Note: the PDK is modified. The flow below ran on ASAP7 with modified .lib files, in which the cells' delays, pin capacitances and power were randomly rescaled. The results are therefore not those of the original ASAP7. The other PDK files (.lef, .gds, wire RC) are unchanged.

`src/rtl/mac_seq_pkg.sv`:
```
// Shared definitions for the MAC sequencer.
// Contents: engine mode codes, the sequencer state encoding and a
// legality check for the command mode field.
package mac_seq_pkg;

  localparam logic [3:0] MODE_2B = 4'd0;
  localparam logic [3:0] MODE_4B = 4'd1;
  localparam logic [3:0] MODE_8B = 4'd2;

  typedef enum logic [2:0] {
    ST_IDLE,
    ST_RUN,
    ST_WAIT_V,
    ST_XFER,
    ST_GAP
  } state_t;

  // Mode codes are dense from 0, so anything above the widest mode is illegal.
  function automatic logic mode_legal(input logic [3:0] mode);
    return (mode <= MODE_8B);
  endfunction

endpackage

```
`src/rtl/mac_sequencer_if.sv`:
```
// Bundle of every handshake/bus signal around the MAC sequencer.
// Groups: command port (host -> sequencer), operand memory read port,
// engine control/operand/result port, downstream result stream and
// done/err status pulses.
// Modports: slave  = the sequencer itself
//           master = the surrounding system (host, memories, engine, sink)
interface mac_sequencer_if #(
  parameter int DATA_W = 8,
  parameter int ADDR_W = 10,
  parameter int SUM_W  = 20,
  parameter int CNT_W  = 8
);
  logic              cmd_valid;
  logic              cmd_ready;
  logic [3:0]        cmd_mode;
  logic              cmd_sx;
  logic              cmd_sy;
  logic [CNT_W-1:0]  cmd_len;
  logic [CNT_W-1:0]  cmd_count;
  logic [ADDR_W-1:0] cmd_act_base;
  logic [ADDR_W-1:0] cmd_wgt_base;

  logic              mem_rd_en;
  logic [ADDR_W-1:0] act_addr;
  logic [ADDR_W-1:0] wgt_addr;
  logic [DATA_W-1:0] act_rdata;
  logic [DATA_W-1:0] wgt_rdata;

  logic              eng_en;
  logic [DATA_W-1:0] eng_act;
  logic [DATA_W-1:0] eng_wgt;
  logic [3:0]        eng_mode;
  logic              eng_sx;
  logic              eng_sy;
  logic [CNT_W-1:0]  eng_batch_size;
  logic              eng_valid;
  logic              eng_ready;
  logic [SUM_W-1:0]  eng_sum;

  logic              res_valid;
  logic              res_ready;
  logic [SUM_W-1:0]  res_data;
  logic              res_last;

  logic              done;
  logic              err;

  modport slave (
    input  cmd_valid, cmd_mode, cmd_sx, cmd_sy, cmd_len, cmd_count,
           cmd_act_base, cmd_wgt_base, act_rdata, wgt_rdata,
           eng_valid, eng_sum, res_ready,
    output cmd_ready, mem_rd_en, act_addr, wgt_addr, eng_en, eng_act,
           eng_wgt, eng_mode, eng_sx, eng_sy, eng_batch_size, eng_ready,
           res_valid, res_data, res_last, done, err
  );

  modport master (
    output cmd_valid, cmd_mode, cmd_sx, cmd_sy, cmd_len, cmd_count,
           cmd_act_base, cmd_wgt_base, act_rdata, wgt_rdata,
           eng_valid, eng_sum, res_ready,
    input  cmd_ready, mem_rd_en, act_addr, wgt_addr, eng_en, eng_act,
           eng_wgt, eng_mode, eng_sx, eng_sy, eng_batch_size, eng_ready,
           res_valid, res_data, res_last, done, err
  );

endinterface

```
`src/rtl/mac_seq_addr_gen.sv`:
```
// Operand address generator for the MAC sequencer.
// Ports: clk, rst (async, active-high)
//        load     - start of job: both pointers take their bases, elem=0
//        step     - one operand read issued: pointers and elem advance
//        restart  - between dot products: activation pointer rewinds to
//                   its base, weight pointer keeps going (next row), elem=0
//        act_base, wgt_base - bases sampled on load
//        len      - elements per dot product (latched job length)
//        act_ptr, wgt_ptr   - current read addresses
//        last_elem          - current element is the last of the row
// Pointers wrap modulo 2^ADDR_W by plain overflow.
module mac_seq_addr_gen #(
  parameter int ADDR_W = 10,
  parameter int CNT_W  = 8
) (
  input  logic              clk,
  input  logic              rst,
  input  logic              load,
  input  logic              step,
  input  logic              restart,
  input  logic [ADDR_W-1:0] act_base,
  input  logic [ADDR_W-1:0] wgt_base,
  input  logic [CNT_W-1:0]  len,
  output logic [ADDR_W-1:0] act_ptr,
  output logic [ADDR_W-1:0] wgt_ptr,
  output logic              last_elem
);

  logic [ADDR_W-1:0] act_ptr_reg;
  logic [ADDR_W-1:0] act_base_reg;
  logic [ADDR_W-1:0] wgt_ptr_reg;
  logic [CNT_W-1:0]  elem_reg;

  always_ff @(posedge clk or posedge rst) begin
    if (rst) begin
      act_ptr_reg  <= '0;
      act_base_reg <= '0;
      wgt_ptr_reg  <= '0;
      elem_reg     <= '0;
    end else if (load) begin
      act_ptr_reg  <= act_base;
      act_base_reg <= act_base;
      wgt_ptr_reg  <= wgt_base;
      elem_reg     <= '0;
    end else if (step) begin
      act_ptr_reg  <= act_ptr_reg + ADDR_W'(1);
      wgt_ptr_reg  <= wgt_ptr_reg + ADDR_W'(1);
      elem_reg     <= elem_reg + CNT_W'(1);
    end else if (restart) begin
      // Activation vector is reused for every row; weights stream on.
      act_ptr_reg  <= act_base_reg;
      elem_reg     <= '0;
    end
  end

  assign act_ptr   = act_ptr_reg;
  assign wgt_ptr   = wgt_ptr_reg;
  assign last_elem = (elem_reg == len - CNT_W'(1));

endmodule

```
`src/rtl/mac_sequencer.sv`:
```
// Command-driven controller for one mac_engine.
// Ports: clk, rst (async, active-high), bus (mac_sequencer_if.slave).
// A job runs cmd_count dot products of cmd_len elements in matrix-vector
// order: the activation vector is re-read for every row while weight
// addresses advance continuously. Each engine result is captured and
// offered on the res_* stream; done pulses after the last one is taken,
// err pulses when a command is rejected.
module mac_sequencer
  import mac_seq_pkg::*;
#(
  parameter int DATA_W = 8,
  parameter int ADDR_W = 10,
  parameter int SUM_W  = 20,
  parameter int CNT_W  = 8
) (
  input logic             clk,
  input logic             rst,
  mac_sequencer_if.slave  bus
);

  state_t            state_reg;
  logic              cmd_ready_reg;
  logic              mem_rd_en_reg;
  logic              rd_en_d_reg;
  logic              eng_en_reg;
  logic [3:0]        mode_reg;
  logic              sx_reg;
  logic              sy_reg;
  logic [CNT_W-1:0]  len_reg;
  logic [CNT_W-1:0]  count_reg;
  logic [CNT_W-1:0]  outs_reg;
  logic              res_valid_reg;
  logic              res_last_reg;
  logic [SUM_W-1:0]  res_data_reg;
  logic              done_reg;
  logic              err_reg;

  logic              cmd_accept;
  logic              cmd_bad;
  logic              job_start;
  logic              last_elem;
  logic              res_fire;
  logic [ADDR_W-1:0] act_ptr;
  logic [ADDR_W-1:0] wgt_ptr;
  logic [1:0][DATA_W-1:0] rdata;
  logic [1:0][DATA_W-1:0] gated;

  assign cmd_accept = cmd_ready_reg && bus.cmd_valid;
  assign cmd_bad    = !mode_legal(bus.cmd_mode) || (bus.cmd_len == '0);
  assign job_start  = cmd_accept && !cmd_bad && (bus.cmd_count != '0);
  assign res_fire   = res_valid_reg && bus.res_ready;

  mac_seq_addr_gen #(
    .ADDR_W (ADDR_W),
    .CNT_W  (CNT_W)
  ) u_addr_gen (
    .clk       (clk),
    .rst       (rst),
    .load      (job_start),
    .step      (state_reg == ST_RUN),
    .restart   (state_reg == ST_GAP),
    .act_base  (bus.cmd_act_base),
    .wgt_base  (bus.cmd_wgt_base),
    .len       (len_reg),
    .act_ptr   (act_ptr),
    .wgt_ptr   (wgt_ptr),
    .last_elem (last_elem)
  );

  // Read data is only meaningful the cycle after a strobe; otherwise the
  // memory output may still hold a stale word, so it is forced to zero.
  assign rdata = {bus.wgt_rdata, bus.act_rdata};
  genvar gi;
  generate
    for (gi = 0; gi < 2; gi++) begin : g_opnd
      assign gated[gi] = rd_en_d_reg ? rdata[gi] : '0;
    end
  endgenerate

  always_ff @(posedge clk or posedge rst) begin
    if (rst) begin
      state_reg     <= ST_IDLE;
      cmd_ready_reg <= 1'b1;
      mem_rd_en_reg <= 1'b0;
      rd_en_d_reg   <= 1'b0;
      eng_en_reg    <= 1'b0;
      mode_reg      <= '0;
      sx_reg        <= 1'b0;
      sy_reg        <= 1'b0;
      len_reg       <= '0;
      count_reg     <= '0;
      outs_reg      <= '0;
      res_valid_reg <= 1'b0;
      res_last_reg  <= 1'b0;
      res_data_reg  <= '0;
      done_reg      <= 1'b0;
      err_reg       <= 1'b0;
    end else begin
      done_reg    <= 1'b0;
      err_reg     <= 1'b0;
      rd_en_d_reg <= mem_rd_en_reg;
      case (state_reg)
        ST_IDLE: begin
          if (cmd_accept) begin
            if (cmd_bad) begin
              err_reg <= 1'b1;
            end else if (bus.cmd_count == '0) begin
              done_reg <= 1'b1;
            end else begin
              mode_reg      <= bus.cmd_mode;
              sx_reg        <= bus.cmd_sx;
              sy_reg        <= bus.cmd_sy;
              len_reg       <= bus.cmd_len;
              count_reg     <= bus.cmd_count;
              outs_reg      <= '0;
              cmd_ready_reg <= 1'b0;
              eng_en_reg    <= 1'b1;
              mem_rd_en_reg <= 1'b1;
              state_reg     <= ST_RUN;
            end
          end
        end
        ST_RUN: begin
          if (last_elem) begin
            mem_rd_en_reg <= 1'b0;
            state_reg     <= ST_WAIT_V;
          end
        end
        ST_WAIT_V: begin
          if (bus.eng_valid) begin
            res_data_reg  <= bus.eng_sum;
            res_valid_reg <= 1'b1;
            res_last_reg  <= (outs_reg == count_reg - CNT_W'(1));
            state_reg     <= ST_XFER;
          end
        end
        ST_XFER: begin
          if (res_fire) begin
            outs_reg      <= outs_reg + CNT_W'(1);
            res_valid_reg <= 1'b0;
            res_last_reg  <= 1'b0;
            eng_en_reg    <= 1'b0;
            if (res_last_reg) begin
              done_reg      <= 1'b1;
              cmd_ready_reg <= 1'b1;
              state_reg     <= ST_IDLE;
            end else begin
              state_reg <= ST_GAP;
            end
          end
        end
        ST_GAP: begin
          // One idle engine cycle so it can clear before the next row.
          eng_en_reg    <= 1'b1;
          mem_rd_en_reg <= 1'b1;
          state_reg     <= ST_RUN;
        end
        default: begin
          state_reg <= ST_IDLE;
        end
      endcase
    end
  end

  assign bus.cmd_ready      = cmd_ready_reg;
  assign bus.mem_rd_en      = mem_rd_en_reg;
  assign bus.act_addr       = act_ptr;
  assign bus.wgt_addr       = wgt_ptr;
  assign bus.eng_en         = eng_en_reg;
  assign bus.eng_act        = gated[0];
  assign bus.eng_wgt        = gated[1];
  assign bus.eng_mode       = mode_reg;
  assign bus.eng_sx         = sx_reg;
  assign bus.eng_sy         = sy_reg;
  assign bus.eng_batch_size = len_reg;
  assign bus.eng_ready      = res_fire;
  assign bus.res_valid      = res_valid_reg;
  assign bus.res_data       = res_data_reg;
  assign bus.res_last       = res_last_reg;
  assign bus.done           = done_reg;
  assign bus.err            = err_reg;

endmodule
```
`src/flat_wrapper.sv`:
```
// flat-port wrapper written by rule: the top's interface ports become plain ports
module mac_sequencer_flat import mac_seq_pkg::*;
#(
  parameter int DATA_W = 8,
  parameter int ADDR_W = 10,
  parameter int SUM_W  = 20,
  parameter int CNT_W  = 8
)
  (clk, rst, bus_cmd_valid, bus_cmd_mode, bus_cmd_sx, bus_cmd_sy, bus_cmd_len, bus_cmd_count, bus_cmd_act_base, bus_cmd_wgt_base, bus_act_rdata, bus_wgt_rdata, bus_eng_valid, bus_eng_sum, bus_res_ready, bus_cmd_ready, bus_mem_rd_en, bus_act_addr, bus_wgt_addr, bus_eng_en, bus_eng_act, bus_eng_wgt, bus_eng_mode, bus_eng_sx, bus_eng_sy, bus_eng_batch_size, bus_eng_ready, bus_res_valid, bus_res_data, bus_res_last, bus_done, bus_err);
  mac_sequencer_if #(.DATA_W(DATA_W), .ADDR_W(ADDR_W), .SUM_W(SUM_W), .CNT_W(CNT_W)) bus_i ();
  input logic clk;
  input logic rst;
  input wire logic [$bits(bus_i.cmd_valid)-1:0] bus_cmd_valid;
  input wire logic [$bits(bus_i.cmd_mode)-1:0] bus_cmd_mode;
  input wire logic [$bits(bus_i.cmd_sx)-1:0] bus_cmd_sx;
  input wire logic [$bits(bus_i.cmd_sy)-1:0] bus_cmd_sy;
  input wire logic [$bits(bus_i.cmd_len)-1:0] bus_cmd_len;
  input wire logic [$bits(bus_i.cmd_count)-1:0] bus_cmd_count;
  input wire logic [$bits(bus_i.cmd_act_base)-1:0] bus_cmd_act_base;
  input wire logic [$bits(bus_i.cmd_wgt_base)-1:0] bus_cmd_wgt_base;
  input wire logic [$bits(bus_i.act_rdata)-1:0] bus_act_rdata;
  input wire logic [$bits(bus_i.wgt_rdata)-1:0] bus_wgt_rdata;
  input wire logic [$bits(bus_i.eng_valid)-1:0] bus_eng_valid;
  input wire logic [$bits(bus_i.eng_sum)-1:0] bus_eng_sum;
  input wire logic [$bits(bus_i.res_ready)-1:0] bus_res_ready;
  output wire logic [$bits(bus_i.cmd_ready)-1:0] bus_cmd_ready;
  output wire logic [$bits(bus_i.mem_rd_en)-1:0] bus_mem_rd_en;
  output wire logic [$bits(bus_i.act_addr)-1:0] bus_act_addr;
  output wire logic [$bits(bus_i.wgt_addr)-1:0] bus_wgt_addr;
  output wire logic [$bits(bus_i.eng_en)-1:0] bus_eng_en;
  output wire logic [$bits(bus_i.eng_act)-1:0] bus_eng_act;
  output wire logic [$bits(bus_i.eng_wgt)-1:0] bus_eng_wgt;
  output wire logic [$bits(bus_i.eng_mode)-1:0] bus_eng_mode;
  output wire logic [$bits(bus_i.eng_sx)-1:0] bus_eng_sx;
  output wire logic [$bits(bus_i.eng_sy)-1:0] bus_eng_sy;
  output wire logic [$bits(bus_i.eng_batch_size)-1:0] bus_eng_batch_size;
  output wire logic [$bits(bus_i.eng_ready)-1:0] bus_eng_ready;
  output wire logic [$bits(bus_i.res_valid)-1:0] bus_res_valid;
  output wire logic [$bits(bus_i.res_data)-1:0] bus_res_data;
  output wire logic [$bits(bus_i.res_last)-1:0] bus_res_last;
  output wire logic [$bits(bus_i.done)-1:0] bus_done;
  output wire logic [$bits(bus_i.err)-1:0] bus_err;
  assign bus_i.cmd_valid = bus_cmd_valid;
  assign bus_i.cmd_mode = bus_cmd_mode;
  assign bus_i.cmd_sx = bus_cmd_sx;
  assign bus_i.cmd_sy = bus_cmd_sy;
  assign bus_i.cmd_len = bus_cmd_len;
  assign bus_i.cmd_count = bus_cmd_count;
  assign bus_i.cmd_act_base = bus_cmd_act_base;
  assign bus_i.cmd_wgt_base = bus_cmd_wgt_base;
  assign bus_i.act_rdata = bus_act_rdata;
  assign bus_i.wgt_rdata = bus_wgt_rdata;
  assign bus_i.eng_valid = bus_eng_valid;
  assign bus_i.eng_sum = bus_eng_sum;
  assign bus_i.res_ready = bus_res_ready;
  assign bus_cmd_ready = bus_i.cmd_ready;
  assign bus_mem_rd_en = bus_i.mem_rd_en;
  assign bus_act_addr = bus_i.act_addr;
  assign bus_wgt_addr = bus_i.wgt_addr;
  assign bus_eng_en = bus_i.eng_en;
  assign bus_eng_act = bus_i.eng_act;
  assign bus_eng_wgt = bus_i.eng_wgt;
  assign bus_eng_mode = bus_i.eng_mode;
  assign bus_eng_sx = bus_i.eng_sx;
  assign bus_eng_sy = bus_i.eng_sy;
  assign bus_eng_batch_size = bus_i.eng_batch_size;
  assign bus_eng_ready = bus_i.eng_ready;
  assign bus_res_valid = bus_i.res_valid;
  assign bus_res_data = bus_i.res_data;
  assign bus_res_last = bus_i.res_last;
  assign bus_done = bus_i.done;
  assign bus_err = bus_i.err;
  mac_sequencer #(.DATA_W(DATA_W), .ADDR_W(ADDR_W), .SUM_W(SUM_W), .CNT_W(CNT_W)) u_core (.clk(clk), .rst(rst), .bus(bus_i));
endmodule
```
`config.mk`:
```
export PLATFORM = asap7
export DESIGN_NAME = mac_sequencer_flat
export DESIGN_NICKNAME = d
export VERILOG_FILES = /design/src/rtl/mac_seq_pkg.sv /design/src/rtl/mac_sequencer_if.sv /design/src/rtl/mac_seq_addr_gen.sv /design/src/rtl/mac_sequencer.sv /design/src/flat_wrapper.sv
export SDC_FILE = /design/constraint.sdc
export NUM_CORES = 1
export LEC_CHECK = 0
export BUFFER_PORTS_ARGS = -buffer_cell BUFx2_ASAP7_75t_R
export CAP_MARGIN = 0
export CORE_MARGIN = 1
export CORE_UTILIZATION = 43
export CORNER = TC
export DETAILED_ROUTE_END_ITERATION = 12
export PLACE_DENSITY = 0.65
export SLEW_MARGIN = 15
export SYNTH_ARGS = -nofsm -noshare
export SYNTH_HDL_FRONTEND = slang
export SYNTH_SLANG_ARGS = --single-unit
export TC_NLDM_LIB_FILES = /design/modified/asap7sc7p5t_AO_RVT_TT_nldm_211120.lib /design/modified/asap7sc7p5t_INVBUF_RVT_TT_nldm_220122.lib /design/modified/asap7sc7p5t_OA_RVT_TT_nldm_211120.lib /design/modified/asap7sc7p5t_SIMPLE_RVT_TT_nldm_211120.lib /design/modified/asap7sc7p5t_SEQ_RVT_TT_nldm_220123.lib
```
`constraint.sdc`:
```
# times in ps, capacitances in fF
create_clock -name clk -period 940 [get_ports clk]
set_input_delay 47 -clock clk [delete_from_list [all_inputs] [get_ports clk]]
set_output_delay 47 -clock clk [all_outputs]
set_load 1 [all_outputs]
```
`asap7_excerpts/config.mk`:
```
# From asap7/config.mk (excerpt)
# The design's config.mk overrides what is set with ?=.
export DONT_USE_CELLS          = *x1p*_ASAP7* *xp*_ASAP7*
export DONT_USE_CELLS          += SDF* ICG*
export IO_PLACER_H             ?= M4
export IO_PLACER_V             ?= M5
export MIN_ROUTING_LAYER       ?= M2
export MIN_CLK_ROUTING_LAYER   ?= M4
export MAX_ROUTING_LAYER       ?= M7
```
`asap7_excerpts/tech.lef`:
```
# From asap7/lef/asap7_tech_1x_201209.lef (excerpt)
LAYER M2
  TYPE ROUTING ;
  DIRECTION HORIZONTAL ;
  WIDTH 0.018 ;
  PITCH 0.045 0.036 ;
END M2
LAYER M3
  TYPE ROUTING ;
  DIRECTION VERTICAL ;
  PITCH 0.036 ;
  WIDTH 0.018 ;
END M3
LAYER M4
  TYPE ROUTING ;
  DIRECTION HORIZONTAL ;
  PITCH 0.048 ;
  WIDTH 0.024 ;
END M4
LAYER M5
  TYPE ROUTING ;
  DIRECTION VERTICAL ;
  PITCH 0.048 ;
  WIDTH 0.024 ;
END M5
LAYER M6
  TYPE ROUTING ;
  DIRECTION HORIZONTAL ;
  PITCH 0.064 ;
  WIDTH 0.032 ;
END M6
LAYER M7
  TYPE ROUTING ;
  DIRECTION VERTICAL ;
  PITCH 0.064 ;
  WIDTH 0.032 ;
  TYPE ROUTING ;
  DIRECTION VERTICAL ;
END M7
# From asap7/lef/asap7sc7p5t_28_R_1x_220121a.lef (excerpt)
SITE asap7sc7p5t
  CLASS CORE ;
  SIZE 0.054 BY 0.270 ;
END asap7sc7p5t
```
`asap7_excerpts/setRC.tcl`:
```
# From asap7/setRC.tcl (excerpt)
# Resistance in kohm and capacitance in fF, per um of wire. Final timing uses extracted values instead.
set_layer_rc -layer M2 -resistance 4.62311E-02 -capacitance 1.84542E-01
set_layer_rc -layer M3 -resistance 3.63251E-02 -capacitance 1.53955E-01
set_layer_rc -layer M4 -resistance 2.03083E-02 -capacitance 1.89434E-01
set_layer_rc -layer M5 -resistance 1.93005E-02 -capacitance 1.71593E-01
set_layer_rc -layer M6 -resistance 1.18619E-02 -capacitance 1.76146E-01
set_layer_rc -layer M7 -resistance 1.25311E-02 -capacitance 1.47030E-01
set_wire_rc -signal -resistance 3.23151E-02 -capacitance 1.73323E-01
set_wire_rc -clock -resistance 5.13971E-02 -capacitance 1.44549E-01
```
`asap7_excerpts/modified/cells.lib`:
```
/* modified .lib (not the original values) */
/* Excerpt of the modified library that the flow read. It holds, for a selection of cell families,
   the type with the most total area after synthesis. Some cells of the worst setup path after
   layout are included. Some of that path's arcs have their delay table, with only the index points
   near the path's slews and loads. Where several tables fit an arc's edges, the slowest sets its
   delay; tables that set no delay on this path are left out. Further tables are examples, with
   their first few index points only. All files have the units and conditions of the first. Other
   cells, attributes and tables are omitted. */
/* /design/modified/asap7sc7p5t_AO_RVT_TT_nldm_211120.lib (modified) */
library (asap7sc7p5t_AO_RVT_TT_nldm_211120) {
  delay_model : table_lookup;
  capacitive_load_unit (1,ff);
  leakage_power_unit : "1pW";
  time_unit : "1ps";
  voltage_unit : "1V";
  nom_voltage : 0.7;
  lu_table_template (delay_template_7x7_x1) {
    variable_1 : input_net_transition;
    variable_2 : total_output_net_capacitance;
  }
  power_lut_template (power_template_7x7_x1) {
    variable_1 : input_transition_time;
    variable_2 : total_output_net_capacitance;
  }
  cell (AO21x1_ASAP7_75t_R) {
    area : 0.08748;
    leakage_power () {
      value : 58.2398;
    }
    pin (Y) {
      direction : output;
      function : "(A1 * A2) + (B)";
      internal_power () {
        related_pin : "B";
        when : "(!A1 * !A2)";
        rise_power (power_template_7x7_x1) {
          index_1 ("5, 10");
          index_2 ("0.72, 1.44");
          values ( \
            "0.101072, 0.105126", \
            "0.096912, 0.100737" \
          );
        }
      }
    }
    pin (A1) {
      direction : input;
      capacitance : 0.550465;
      rise_capacitance : 0.550465;
      fall_capacitance : 0.542004;
    }
    pin (A2) {
      direction : input;
      capacitance : 0.56432;
      rise_capacitance : 0.56432;
      fall_capacitance : 0.563914;
    }
    pin (B) {
      direction : input;
      capacitance : 0.56503;
      rise_capacitance : 0.558865;
      fall_capacitance : 0.56503;
    }
  }
  cell (AO32x1_ASAP7_75t_R) {
    area : 0.11664;
    pin (Y) {
      direction : output;
      function : "(A1 * A2 * A3) + (B1 * B2)";
      timing () {
        related_pin : "A3";
        timing_sense : positive_unate;
        timing_type : combinational;
        when : "(A1 * A2 * B1 * !B2)";
        cell_rise (delay_template_7x7_x1) {
          index_1 ("10, 20, 40, 80");
          index_2 ("0.72, 1.44");
          values ( \
            "47.3499, 54.7625", \
            "50.8227, 58.221", \
            "56.7336, 64.2106", \
            "65.602, 73.3141" \
          );
        }
      }
    }
    pin (A1) {
      direction : input;
      capacitance : 0.497375;
      rise_capacitance : 0.493526;
      fall_capacitance : 0.497375;
    }
    pin (A2) {
      direction : input;
      capacitance : 0.412703;
      rise_capacitance : 0.412703;
      fall_capacitance : 0.40905;
    }
    pin (A3) {
      direction : input;
      capacitance : 0.460674;
      rise_capacitance : 0.460674;
      fall_capacitance : 0.45644;
    }
    pin (B1) {
      direction : input;
      capacitance : 0.43862;
      rise_capacitance : 0.43862;
      fall_capacitance : 0.438607;
    }
    pin (B2) {
      direction : input;
      capacitance : 0.397122;
      rise_capacitance : 0.397122;
      fall_capacitance : 0.391519;
    }
  }
}
/* /design/modified/asap7sc7p5t_INVBUF_RVT_TT_nldm_220122.lib (modified) */
library (asap7sc7p5t_INVBUF_RVT_TT_nldm_211120) {
  lu_table_template (delay_template_7x7_x1) {
    variable_1 : input_net_transition;
    variable_2 : total_output_net_capacitance;
  }
  cell (BUFx2_ASAP7_75t_R) {
    area : 0.0729;
    leakage_power () {
      value : 54.5704;
    }
    pin (Y) {
      direction : output;
      function : "A";
      timing () {
        related_pin : "A";
        timing_sense : positive_unate;
        timing_type : combinational;
        cell_rise (delay_template_7x7_x1) {
          index_1 ("5, 10, 20");
          index_2 ("1.44, 2.88");
          values ( \
            "23.8233, 28.4876", \
            "26.3241, 30.8904", \
            "30.8687, 35.4658" \
          );
        }
      }
    }
    pin (A) {
      direction : input;
      capacitance : 0.560993;
      rise_capacitance : 0.560993;
      fall_capacitance : 0.560941;
    }
  }
  cell (INVx1_ASAP7_75t_R) {
    area : 0.04374;
    leakage_power () {
      value : 24.5562;
    }
    pin (Y) {
      direction : output;
      function : "!A";
      timing () {
        related_pin : "A";
        timing_sense : negative_unate;
        timing_type : combinational;
        cell_rise (delay_template_7x7_x1) {
          index_1 ("10, 20, 40, 80");
          index_2 ("0.72, 1.44, 2.88");
          values ( \
            "12.2661, 16.3784, 24.4112", \
            "16.3464, 21.5287, 29.8421", \
            "22.1228, 29.185, 39.8129", \
            "29.7282, 39.6539, 54.6244" \
          );
        }
      }
    }
    pin (A) {
      direction : input;
      capacitance : 0.725316;
      rise_capacitance : 0.725316;
      fall_capacitance : 0.724987;
    }
  }
  cell (INVx4_ASAP7_75t_R) {
    area : 0.08748;
    pin (Y) {
      direction : output;
      function : "!A";
      timing () {
        related_pin : "A";
        timing_sense : negative_unate;
        timing_type : combinational;
        cell_rise (delay_template_7x7_x1) {
          index_1 ("40, 80, 160");
          index_2 ("2.88, 5.76, 11.52");
          values ( \
            "21.0994, 28.4912, 39.5203", \
            "28.3874, 38.5181, 53.9122", \
            "38.2764, 52.4447, 73.8712" \
          );
        }
      }
    }
    pin (A) {
      direction : input;
      capacitance : 2.73365;
      rise_capacitance : 2.73324;
      fall_capacitance : 2.73365;
    }
  }
}
/* /design/modified/asap7sc7p5t_OA_RVT_TT_nldm_211120.lib (modified) */
library (asap7sc7p5t_OA_RVT_TT_nldm_211120) {
  lu_table_template (delay_template_7x7_x1) {
    variable_1 : input_net_transition;
    variable_2 : total_output_net_capacitance;
  }
  power_lut_template (power_template_7x7_x1) {
    variable_1 : input_transition_time;
    variable_2 : total_output_net_capacitance;
  }
  cell (OA211x2_ASAP7_75t_R) {
    area : 0.11664;
    pin (Y) {
      direction : output;
      function : "(A1 * B * C) + (A2 * B * C)";
      timing () {
        related_pin : "B";
        timing_sense : positive_unate;
        timing_type : combinational;
        when : "(A1 * !A2 * C)";
        cell_rise (delay_template_7x7_x1) {
          index_1 ("10, 20, 40");
          index_2 ("11.52, 23.04, 46.08");
          values ( \
            "102.37, 148.453, 239.278", \
            "107.122, 153.207, 244.038", \
            "116.493, 162.567, 253.397" \
          );
        }
      }
    }
    pin (A1) {
      direction : input;
      capacitance : 0.536901;
      rise_capacitance : 0.531435;
      fall_capacitance : 0.536901;
    }
    pin (A2) {
      direction : input;
      capacitance : 0.568599;
      rise_capacitance : 0.568316;
      fall_capacitance : 0.568599;
    }
    pin (B) {
      direction : input;
      capacitance : 0.433193;
      rise_capacitance : 0.433193;
      fall_capacitance : 0.426304;
    }
    pin (C) {
      direction : input;
      capacitance : 0.444899;
      rise_capacitance : 0.444899;
      fall_capacitance : 0.435442;
    }
  }
  cell (OA21x2_ASAP7_75t_R) {
    area : 0.10206;
    leakage_power () {
      value : 122.697;
    }
    pin (Y) {
      direction : output;
      function : "(A1 * B) + (A2 * B)";
      internal_power () {
        related_pin : "B";
        when : "(!A1 * A2)";
        rise_power (power_template_7x7_x1) {
          index_1 ("5, 10, 20");
          index_2 ("1.44, 2.88");
          values ( \
            "0.221405, 0.232105", \
            "0.216685, 0.227062", \
            "0.211351, 0.216155" \
          );
        }
      }
    }
    pin (A1) {
      direction : input;
      capacitance : 0.610152;
      rise_capacitance : 0.601859;
      fall_capacitance : 0.610152;
    }
    pin (A2) {
      direction : input;
      capacitance : 0.64338;
      rise_capacitance : 0.642316;
      fall_capacitance : 0.64338;
    }
    pin (B) {
      direction : input;
      capacitance : 0.629919;
      rise_capacitance : 0.629919;
      fall_capacitance : 0.621622;
    }
  }
}
/* /design/modified/asap7sc7p5t_SIMPLE_RVT_TT_nldm_211120.lib (modified) */
library (asap7sc7p5t_SIMPLE_RVT_TT_nldm_211120) {
  lu_table_template (delay_template_7x7_x1) {
    variable_1 : input_net_transition;
    variable_2 : total_output_net_capacitance;
  }
  cell (AND2x2_ASAP7_75t_R) {
    area : 0.08748;
    leakage_power () {
      value : 62.9101;
    }
    pin (Y) {
      direction : output;
      function : "(A * B)";
      timing () {
        related_pin : "A";
        timing_sense : positive_unate;
        timing_type : combinational;
        cell_rise (delay_template_7x7_x1) {
          index_1 ("5, 10, 20");
          index_2 ("1.44, 2.88, 5.76");
          values ( \
            "30.8059, 36.4865, 46.356", \
            "32.7262, 38.3896, 48.2971", \
            "36.386, 42.0397, 51.9219" \
          );
        }
      }
    }
    pin (A) {
      direction : input;
      capacitance : 0.550992;
      rise_capacitance : 0.550992;
      fall_capacitance : 0.535917;
    }
    pin (B) {
      direction : input;
      capacitance : 0.600007;
      rise_capacitance : 0.599668;
      fall_capacitance : 0.600007;
    }
  }
  cell (NAND2x1_ASAP7_75t_R) {
    area : 0.08748;
    leakage_power () {
      value : 36.4942;
    }
    pin (Y) {
      direction : output;
      function : "(!A) + (!B)";
      timing () {
        related_pin : "B";
        timing_sense : negative_unate;
        timing_type : combinational;
        cell_fall (delay_template_7x7_x1) {
          index_1 ("160, 320");
          index_2 ("23.04, 46.08");
          values ( \
            "131.048, 201.518", \
            "173.022, 258.549" \
          );
        }
      }
    }
    pin (A) {
      direction : input;
      capacitance : 1.03969;
      rise_capacitance : 1.03969;
      fall_capacitance : 1.00167;
    }
    pin (B) {
      direction : input;
      capacitance : 1.03985;
      rise_capacitance : 1.03829;
      fall_capacitance : 1.03985;
    }
  }
  cell (NOR2x1_ASAP7_75t_R) {
    area : 0.08748;
    leakage_power () {
      value : 64.8296;
    }
    pin (Y) {
      direction : output;
      function : "(!A * !B)";
      timing () {
        related_pin : "A";
        timing_sense : negative_unate;
        timing_type : combinational;
        cell_rise (delay_template_7x7_x1) {
          index_1 ("5, 10");
          index_2 ("0.72, 1.44");
          values ( \
            "14.2441, 18.55", \
            "16.5517, 20.8917" \
          );
        }
      }
    }
    pin (A) {
      direction : input;
      capacitance : 1.16158;
      rise_capacitance : 1.11794;
      fall_capacitance : 1.16158;
    }
    pin (B) {
      direction : input;
      capacitance : 1.17993;
      rise_capacitance : 1.17993;
      fall_capacitance : 1.17706;
    }
  }
  cell (OR3x1_ASAP7_75t_R) {
    area : 0.08748;
    leakage_power () {
      value : 60.2598;
    }
    pin (Y) {
      direction : output;
      function : "(A) + (B) + (C)";
      timing () {
        related_pin : "A";
        timing_sense : positive_unate;
        timing_type : combinational;
        cell_rise (delay_template_7x7_x1) {
          index_1 ("5, 10");
          index_2 ("0.72, 1.44, 2.88");
          values ( \
            "20.2231, 24.8748, 33.7147", \
            "22.7702, 27.413, 36.2669" \
          );
        }
      }
    }
    pin (A) {
      direction : input;
      capacitance : 0.485037;
      rise_capacitance : 0.485037;
      fall_capacitance : 0.483318;
    }
    pin (B) {
      direction : input;
      capacitance : 0.453511;
      rise_capacitance : 0.444229;
      fall_capacitance : 0.453511;
    }
    pin (C) {
      direction : input;
      capacitance : 0.453745;
      rise_capacitance : 0.443598;
      fall_capacitance : 0.453745;
    }
  }
  cell (TIEHIx1_ASAP7_75t_R) {
    area : 0.04374;
    leakage_power () {
      value : 0.73654;
    }
    pin (H) {
      direction : output;
      function : "1";
    }
  }
  cell (XNOR2x2_ASAP7_75t_R) {
    area : 0.16038;
    leakage_power () {
      value : 177.403;
    }
    pin (Y) {
      direction : output;
      function : "(A * B) + (!A * !B)";
      timing () {
        related_pin : "A";
        timing_sense : positive_unate;
        timing_type : combinational;
        when : "B";
        cell_rise (delay_template_7x7_x1) {
          index_1 ("5, 10");
          index_2 ("1.44, 2.88");
          values ( \
            "45.582, 53.2746", \
            "47.9853, 55.6769" \
          );
        }
      }
    }
    pin (A) {
      direction : input;
      capacitance : 1.17691;
      rise_capacitance : 1.17176;
      fall_capacitance : 1.17691;
    }
    pin (B) {
      direction : input;
      capacitance : 1.13782;
      rise_capacitance : 1.13782;
      fall_capacitance : 1.01128;
    }
  }
}
/* /design/modified/asap7sc7p5t_SEQ_RVT_TT_nldm_220123.lib (modified) */
library (asap7sc7p5t_SEQ_RVT_TT_nldm_220123) {
  lu_table_template (delay_template_7x7) {
    variable_1 : input_net_transition;
    variable_2 : total_output_net_capacitance;
  }
  power_lut_template (passive_power_template_7x1) {
    variable_1 : input_transition_time;
  }
  cell (DFFASRHQNx1_ASAP7_75t_R) {
    area : 0.37908;
    leakage_power () {
      value : 230.844;
    }
    pin (QN) {
      direction : output;
      function : "IQN";
      timing () {
        related_pin : "CLK";
        timing_sense : non_unate;
        timing_type : rising_edge;
        cell_fall (delay_template_7x7) {
          index_1 ("40, 80");
          index_2 ("0.72, 1.44, 2.88");
          values ( \
            "117.891, 128.809, 145.811", \
            "133.223, 144.177, 161.184" \
          );
        }
      }
    }
    pin (CLK) {
      direction : input;
      capacitance : 0.472157;
      rise_capacitance : 0.472157;
      fall_capacitance : 0.470318;
      internal_power () {
        when : "(!D * !RESETN * !SETN * !QN)";
        rise_power (passive_power_template_7x1) {
          index_1 ("5, 10, 20");
          values ( \
            "0.291045, 0.287878, 0.282559" \
          );
        }
      }
    }
    pin (D) {
      direction : input;
      capacitance : 0.572913;
      rise_capacitance : 0.572913;
      fall_capacitance : 0.56993;
    }
    pin (RESETN) {
      direction : input;
      capacitance : 0.754586;
      rise_capacitance : 0.754586;
      fall_capacitance : 0.75207;
    }
    pin (SETN) {
      direction : input;
      capacitance : 1.10104;
      rise_capacitance : 1.09878;
      fall_capacitance : 1.10104;
    }
    ff (IQN,IQNN) {
      clear : "!SETN";
      clocked_on : "CLK";
      next_state : "!D";
      preset : "!RESETN";
    }
  }
}
```
The following results are with the modified .lib, not the original.
The excerpt's cells in the synthesized netlist
{"cell": "DFFASRHQNx1", "count": 99, "total_area_um2": 37.529}
{"cell": "OA21x2", "count": 56, "total_area_um2": 5.715}
{"cell": "AO21x1", "count": 61, "total_area_um2": 5.336}
{"cell": "INVx1", "count": 90, "total_area_um2": 3.937}
{"cell": "NAND2x1", "count": 38, "total_area_um2": 3.324}
{"cell": "AND2x2", "count": 32, "total_area_um2": 2.799}
{"cell": "XNOR2x2", "count": 16, "total_area_um2": 2.566}
{"cell": "BUFx2", "count": 22, "total_area_um2": 1.604}
{"cell": "OR3x1", "count": 16, "total_area_um2": 1.400}
{"cell": "AO32x1", "count": 10, "total_area_um2": 1.166}
{"cell": "NOR2x1", "count": 11, "total_area_um2": 0.962}
{"cell": "OA211x2", "count": 7, "total_area_um2": 0.816}
{"cell": "INVx4", "count": 1, "total_area_um2": 0.087}
{"cell": "TIEHIx1", "count": 1, "total_area_um2": 0.044}
{"cell": "other types (29)", "count": 127, "total_area_um2": 15.061}
{"cell": "total", "count": 587, "total_area_um2": 82.348}

Worst setup path after layout, arc by arc
With extracted wires. A load is pins plus wire; the timer also models wire resistance, so a delay can differ from the table's value at that load.
{"block": "layout_launch", "path_type": "flip-flop to flip-flop", "launch_clk_at_ps": 96.8}
{"cell": "DFFASRHQNx1", "arc": "CLK to QN", "edges": "rise to fall", "input_wire_delay_ps": 0.0, "input_transition_ps": 43.2, "fanout": 1, "load_cap_fF": 2.75, "arc_delay_ps": 145.5}
{"cell": "INVx4", "arc": "A to Y", "edges": "fall to rise", "input_wire_delay_ps": 0.1, "input_transition_ps": 70.1, "fanout": 4, "load_cap_fF": 2.63, "arc_delay_ps": 25.7}
{"cell": "OA211x2", "arc": "B to Y", "edges": "rise to rise", "input_wire_delay_ps": 0.3, "input_transition_ps": 29.6, "fanout": 15, "load_cap_fF": 16.09, "arc_delay_ps": 128.3}
{"cell": "NAND2x1", "arc": "B to Y", "edges": "rise to fall", "input_wire_delay_ps": 2.3, "input_transition_ps": 160.0, "fanout": 29, "load_cap_fF": 23.17, "arc_delay_ps": 125.8}
{"cell": "OA211x2", "arc": "C to Y", "edges": "fall to fall", "input_wire_delay_ps": 7.2, "input_transition_ps": 190.2, "fanout": 1, "load_cap_fF": 0.76, "arc_delay_ps": 179.6}
{"cell": "INVx1", "arc": "A to Y", "edges": "fall to rise", "input_wire_delay_ps": 0.0, "input_transition_ps": 37.5, "fanout": 1, "load_cap_fF": 0.63, "arc_delay_ps": 20.5}
{"cell": "AO32x1", "arc": "A3 to Y", "edges": "rise to rise", "input_wire_delay_ps": 0.1, "input_transition_ps": 22.2, "fanout": 1, "load_cap_fF": 0.73, "arc_delay_ps": 51.6}
{"block": "layout_capture", "t_arrival_ps": 783.9, "t_required_ps": 1003.2, "setup_slack_ps": 219.3}

The following results are with the modified .lib, not the original.
==> metrics.md <==
| Metric | Value |
|---|---|
| Status | `finished clean` |
| CTS root buf | `BUFx4` |
| Number of flip-flops in the largest register | `20` |
| Seq cells post-synth | `approximately 100` |
| Port bufs | `160` |
| Pins over their slew limit | `0` |
| PwrDens | `about 2200 mW/mm2` |
| Die Y-Extent | `15.8 um` |
| Synth Cell Area | `82.3 um2` |
| Placed cell count | `about 910` |
| M2 wire length | `between 700 and 800 um` |
| M3 WL | `~880 um` |
| Layout cell share with drive strength beyond 1 | `between 40 and 50%` |
| Total wire length | `1890 um` |
| Max-cap violation count | `0` |
| P_leak | `about 54 nW` |
| Routed len/inst | `1.82 um` |
| Top-Level Pins | `between 150 and 200` |
| Post-CTS Setup Inserts | `0` |
| Clock Path Buffers | `2` |
| FF-to-FF End | `u_core.u_addr_gen.act_ptr[5]$_DFFE_PP0P_` |
| Most frequent cells in the layout | `BUFx2 (269), DFFASRHQNx1 (99), TIEHIx1 (99)` |
| Final worst slack | `about 220 ps` |
| Hold WS | `between 7 and 8 ps` |
| Clk slew on worst S/H paths | `around 43 ps` |
| Vias in the first global route | `6240` |
| Tmin final | `a little over 700 ps` |
| Worst Skew | `between 6 and 7 ps` |
| Total GRT Usage | `under 10%` |
| Post-Synthesis Cells | `a little under 600` |
| DR WL M4 | `between 150 and 200 um` |
| Gate power share | `about an eighth` |
| WP data arrival | `around 800 ps` |
| Final std cells w/o fill | `1038` |
| Dpl hpwl | `about 1400 um` |
| CTS sink cnt | `99` |
| Worst Setup End Kind | `register` |
| Total power | `about 0.24 mW` |
| Reg2reg setup slack | `roughly 220 ps` |
| Die Span X | `15.8 um` |
| Remaining antenna violation count | `0` |
| FFs w/ async S/R, synth | `between 90% and 100%` |
| Primary FF master, synth | `DFFASRHQNx1` |
| # nets final | `a little over 1000` |
| CP max FO | `29` |
| Switching share of power | `about 25%` |
| Post-place setup slack | `between 200 and 250 ps` |
| Psw | `just under 0.06 mW` |
| Final Setup Violations | `0` |
| Commonest non-fill, non-tap cell in the layout | `BUFx2` |
| Internal | `0.181 mW` |
| H-tree Lvls | `3` |
| Final GP Congestion | `about 0.58` |
| Clock Latency Late Sink | `98 ps` |
| RSZ-0062 raised after global routing | `false` |
| Drt drc | `0` |
| Overflow after GRT | `0` |
| Ys Warns | `1` |
| Slew @ Worst Pin | `257 ps` |
| Final hold violation count | `0` |
| Worst Hold Path EP | `u_core.u_addr_gen.act_base_reg[7]$_DFFE_PP0P_` |
| Hold_sp | `bus_cmd_act_base[7]` |
| Worst r2r src | `u_core.bus.cmd_ready$_DFFE_PP1P_` |
| Hold Crit Depth | `3` |
| Initial Utilization | `44.3%` |
| Initial DRC Count | `141` |
| CTS resizes | `0` |
| Hold/Removal Path Class | `input pin to register` |
| Drt via density | `approximately 6.4` |
| CP Launch Type | `register` |
| Drt first pass iters | `4` |
| Critical path class | `register to register` |
| Via count | `6638` |
| Antenna Diode Count | `0` |
| DIE AREA | `between 200 and 300 um2` |
| Seq pwr share | `just under 40%` |
| Setup TNS | `0 ps` |
| Tcrit/Tclk final | `between 70 and 80%` |
| Synth cell types | `43` |
| CTS Buf Count | `9` |
| Critical path required time | `about 1000 ps` |
| Core ar. | `about 190 um2` |
| Slew margin rel. | `19.6%` |
| # rows | `50` |
| Sequential fraction of the synthesis area | `a little under half` |
| Peak VDD IR | `roughly 1.3 mV` |
| Area Growth Syn to Fin | `32.3%` |
| Worst r2r path cells | `6` |
| Share of power burned in the clock network | `between 40% and 50%` |
| Avg Synthesized Cell Area | `~0.14 um2` |
| First-pass GRT wire length | `roughly 3000 um` |
| Largest net degree at the start of global routing | `57` |
| Max Clock Freq | `about 1400 MHz` |
| CTS tree | `built` |
layout make-up:
type                            count  area, um2
Tap cell                          100       2.92
Timing Repair Buffer              272       19.9
Tie cell                           99       4.33
Clock buffer                       14       2.38
Sequential cell                    99       37.5
Multi-Input combinational cell    360       37.4
Clock inverter                      2      0.408
Fill cell                         987       77.0
Inverter                           92       4.13
synthesized netlist by cell type (9+ instances only):
library cell	number	area, um2
AO21x1	61	5.34
XOR2x2	11	1.76
NOR2x1	11	0.962
NAND2x1	38	3.32
OR4x1	9	0.919
XNOR2x2	16	2.57
BUFx2	22	1.60
AO32x1	10	1.17
INVx1	90	3.94
OR3x1	16	1.40
DFFASRHQNx1	99	37.5
AND2x2	32	2.80
OAI21x1	12	1.40
OA21x2	56	5.72
OR2x2	12	1.05
AND3x1	28	2.45
how the worst max path moves through the flow:
stage,cells past startpoint,to,start
floorplan,1,u_core.bus.cmd_ready$_DFFE_PP1P_,rst
global placement,6,u_core.u_addr_gen.act_ptr[4]$_DFFE_PP0P_,u_core.bus.cmd_ready$_DFFE_PP1P_
detailed placement,6,u_core.u_addr_gen.act_ptr[1]$_DFFE_PP0P_,bus_cmd_count[2]
CTS,5,u_core.u_addr_gen.act_ptr[1]$_DFFE_PP0P_,u_core.state_reg[2]$_DFFE_PP0P_
global route,5,u_core.u_addr_gen.act_ptr[1]$_DFFE_PP0P_,u_core.state_reg[2]$_DFFE_PP0P_
finish,6,u_core.u_addr_gen.act_ptr[5]$_DFFE_PP0P_,u_core.bus.cmd_ready$_DFFE_PP1P_
logic make-up after synthesis:
group / Yosys count / share of synthesized area (%)
XOR/XNOR: 28 / 5.47
AO/OA/AOI/OAI: 167 / 21.2
other: 1 / 0.0531
AND/OR/NAND/NOR: 165 / 18.7
buffers and inverters: 127 / 8.99
flip-flops: 99 / 45.6
stage by stage:
step           utilization [%]  instance area (um2)
6_report                  58.6                  109
5_1_grt                   58.6                  109
4_1_cts                   58.1                  108
3_5_place_dp              52.8                 98.2
3_3_place_gp              52.8                 98.2
2_1_floorplan                -                 86.6
critical path: stages, from the launching register on:
cell and delay, ps:
DFFASRHQNx1 146, INVx4 26, OA211x2 128, NAND2x1 126, OA211x2 180, INVx1 21, AO32x1 52
power by group through the flow:
stage | Combinational (mW) | Clock (mW) | Sequential (mW)
after floorplan | 0.00981 | 0 | 0.0968
after global placement | 0.0204 | 0 | 0.0963
after detailed placement | 0.0205 | 0 | 0.0963
after CTS | 0.0292 | 0.118 | 0.0926
after global routing | 0.0321 | 0.121 | 0.0927
final | 0.0306 | 0.116 | 0.0927
what timing repair did:
action / 4_1_cts / 5_1_grt
hold endpoints to repair: 113 / 13
hold buffers: 96 / 13
endpoints found under the setup margin: 0 / 0
routing by layer:
| metal | GRT usage, % | vias up | part of all wire, % |
|---|---|---|---|
| M7 | 0 | - | 0 |
| M6 | 0 | 0 | 0 |
| M5 | 2.63 | 0 | 3.5 |
| M4 | 3.55 | 79 | 10 |
| M3 | 17.7 | 392 | 47 |
| M2 | 21.3 | 3629 | 39 |
| M1 | - | 2538 | - |
Power figures use the tool's default switching activity.
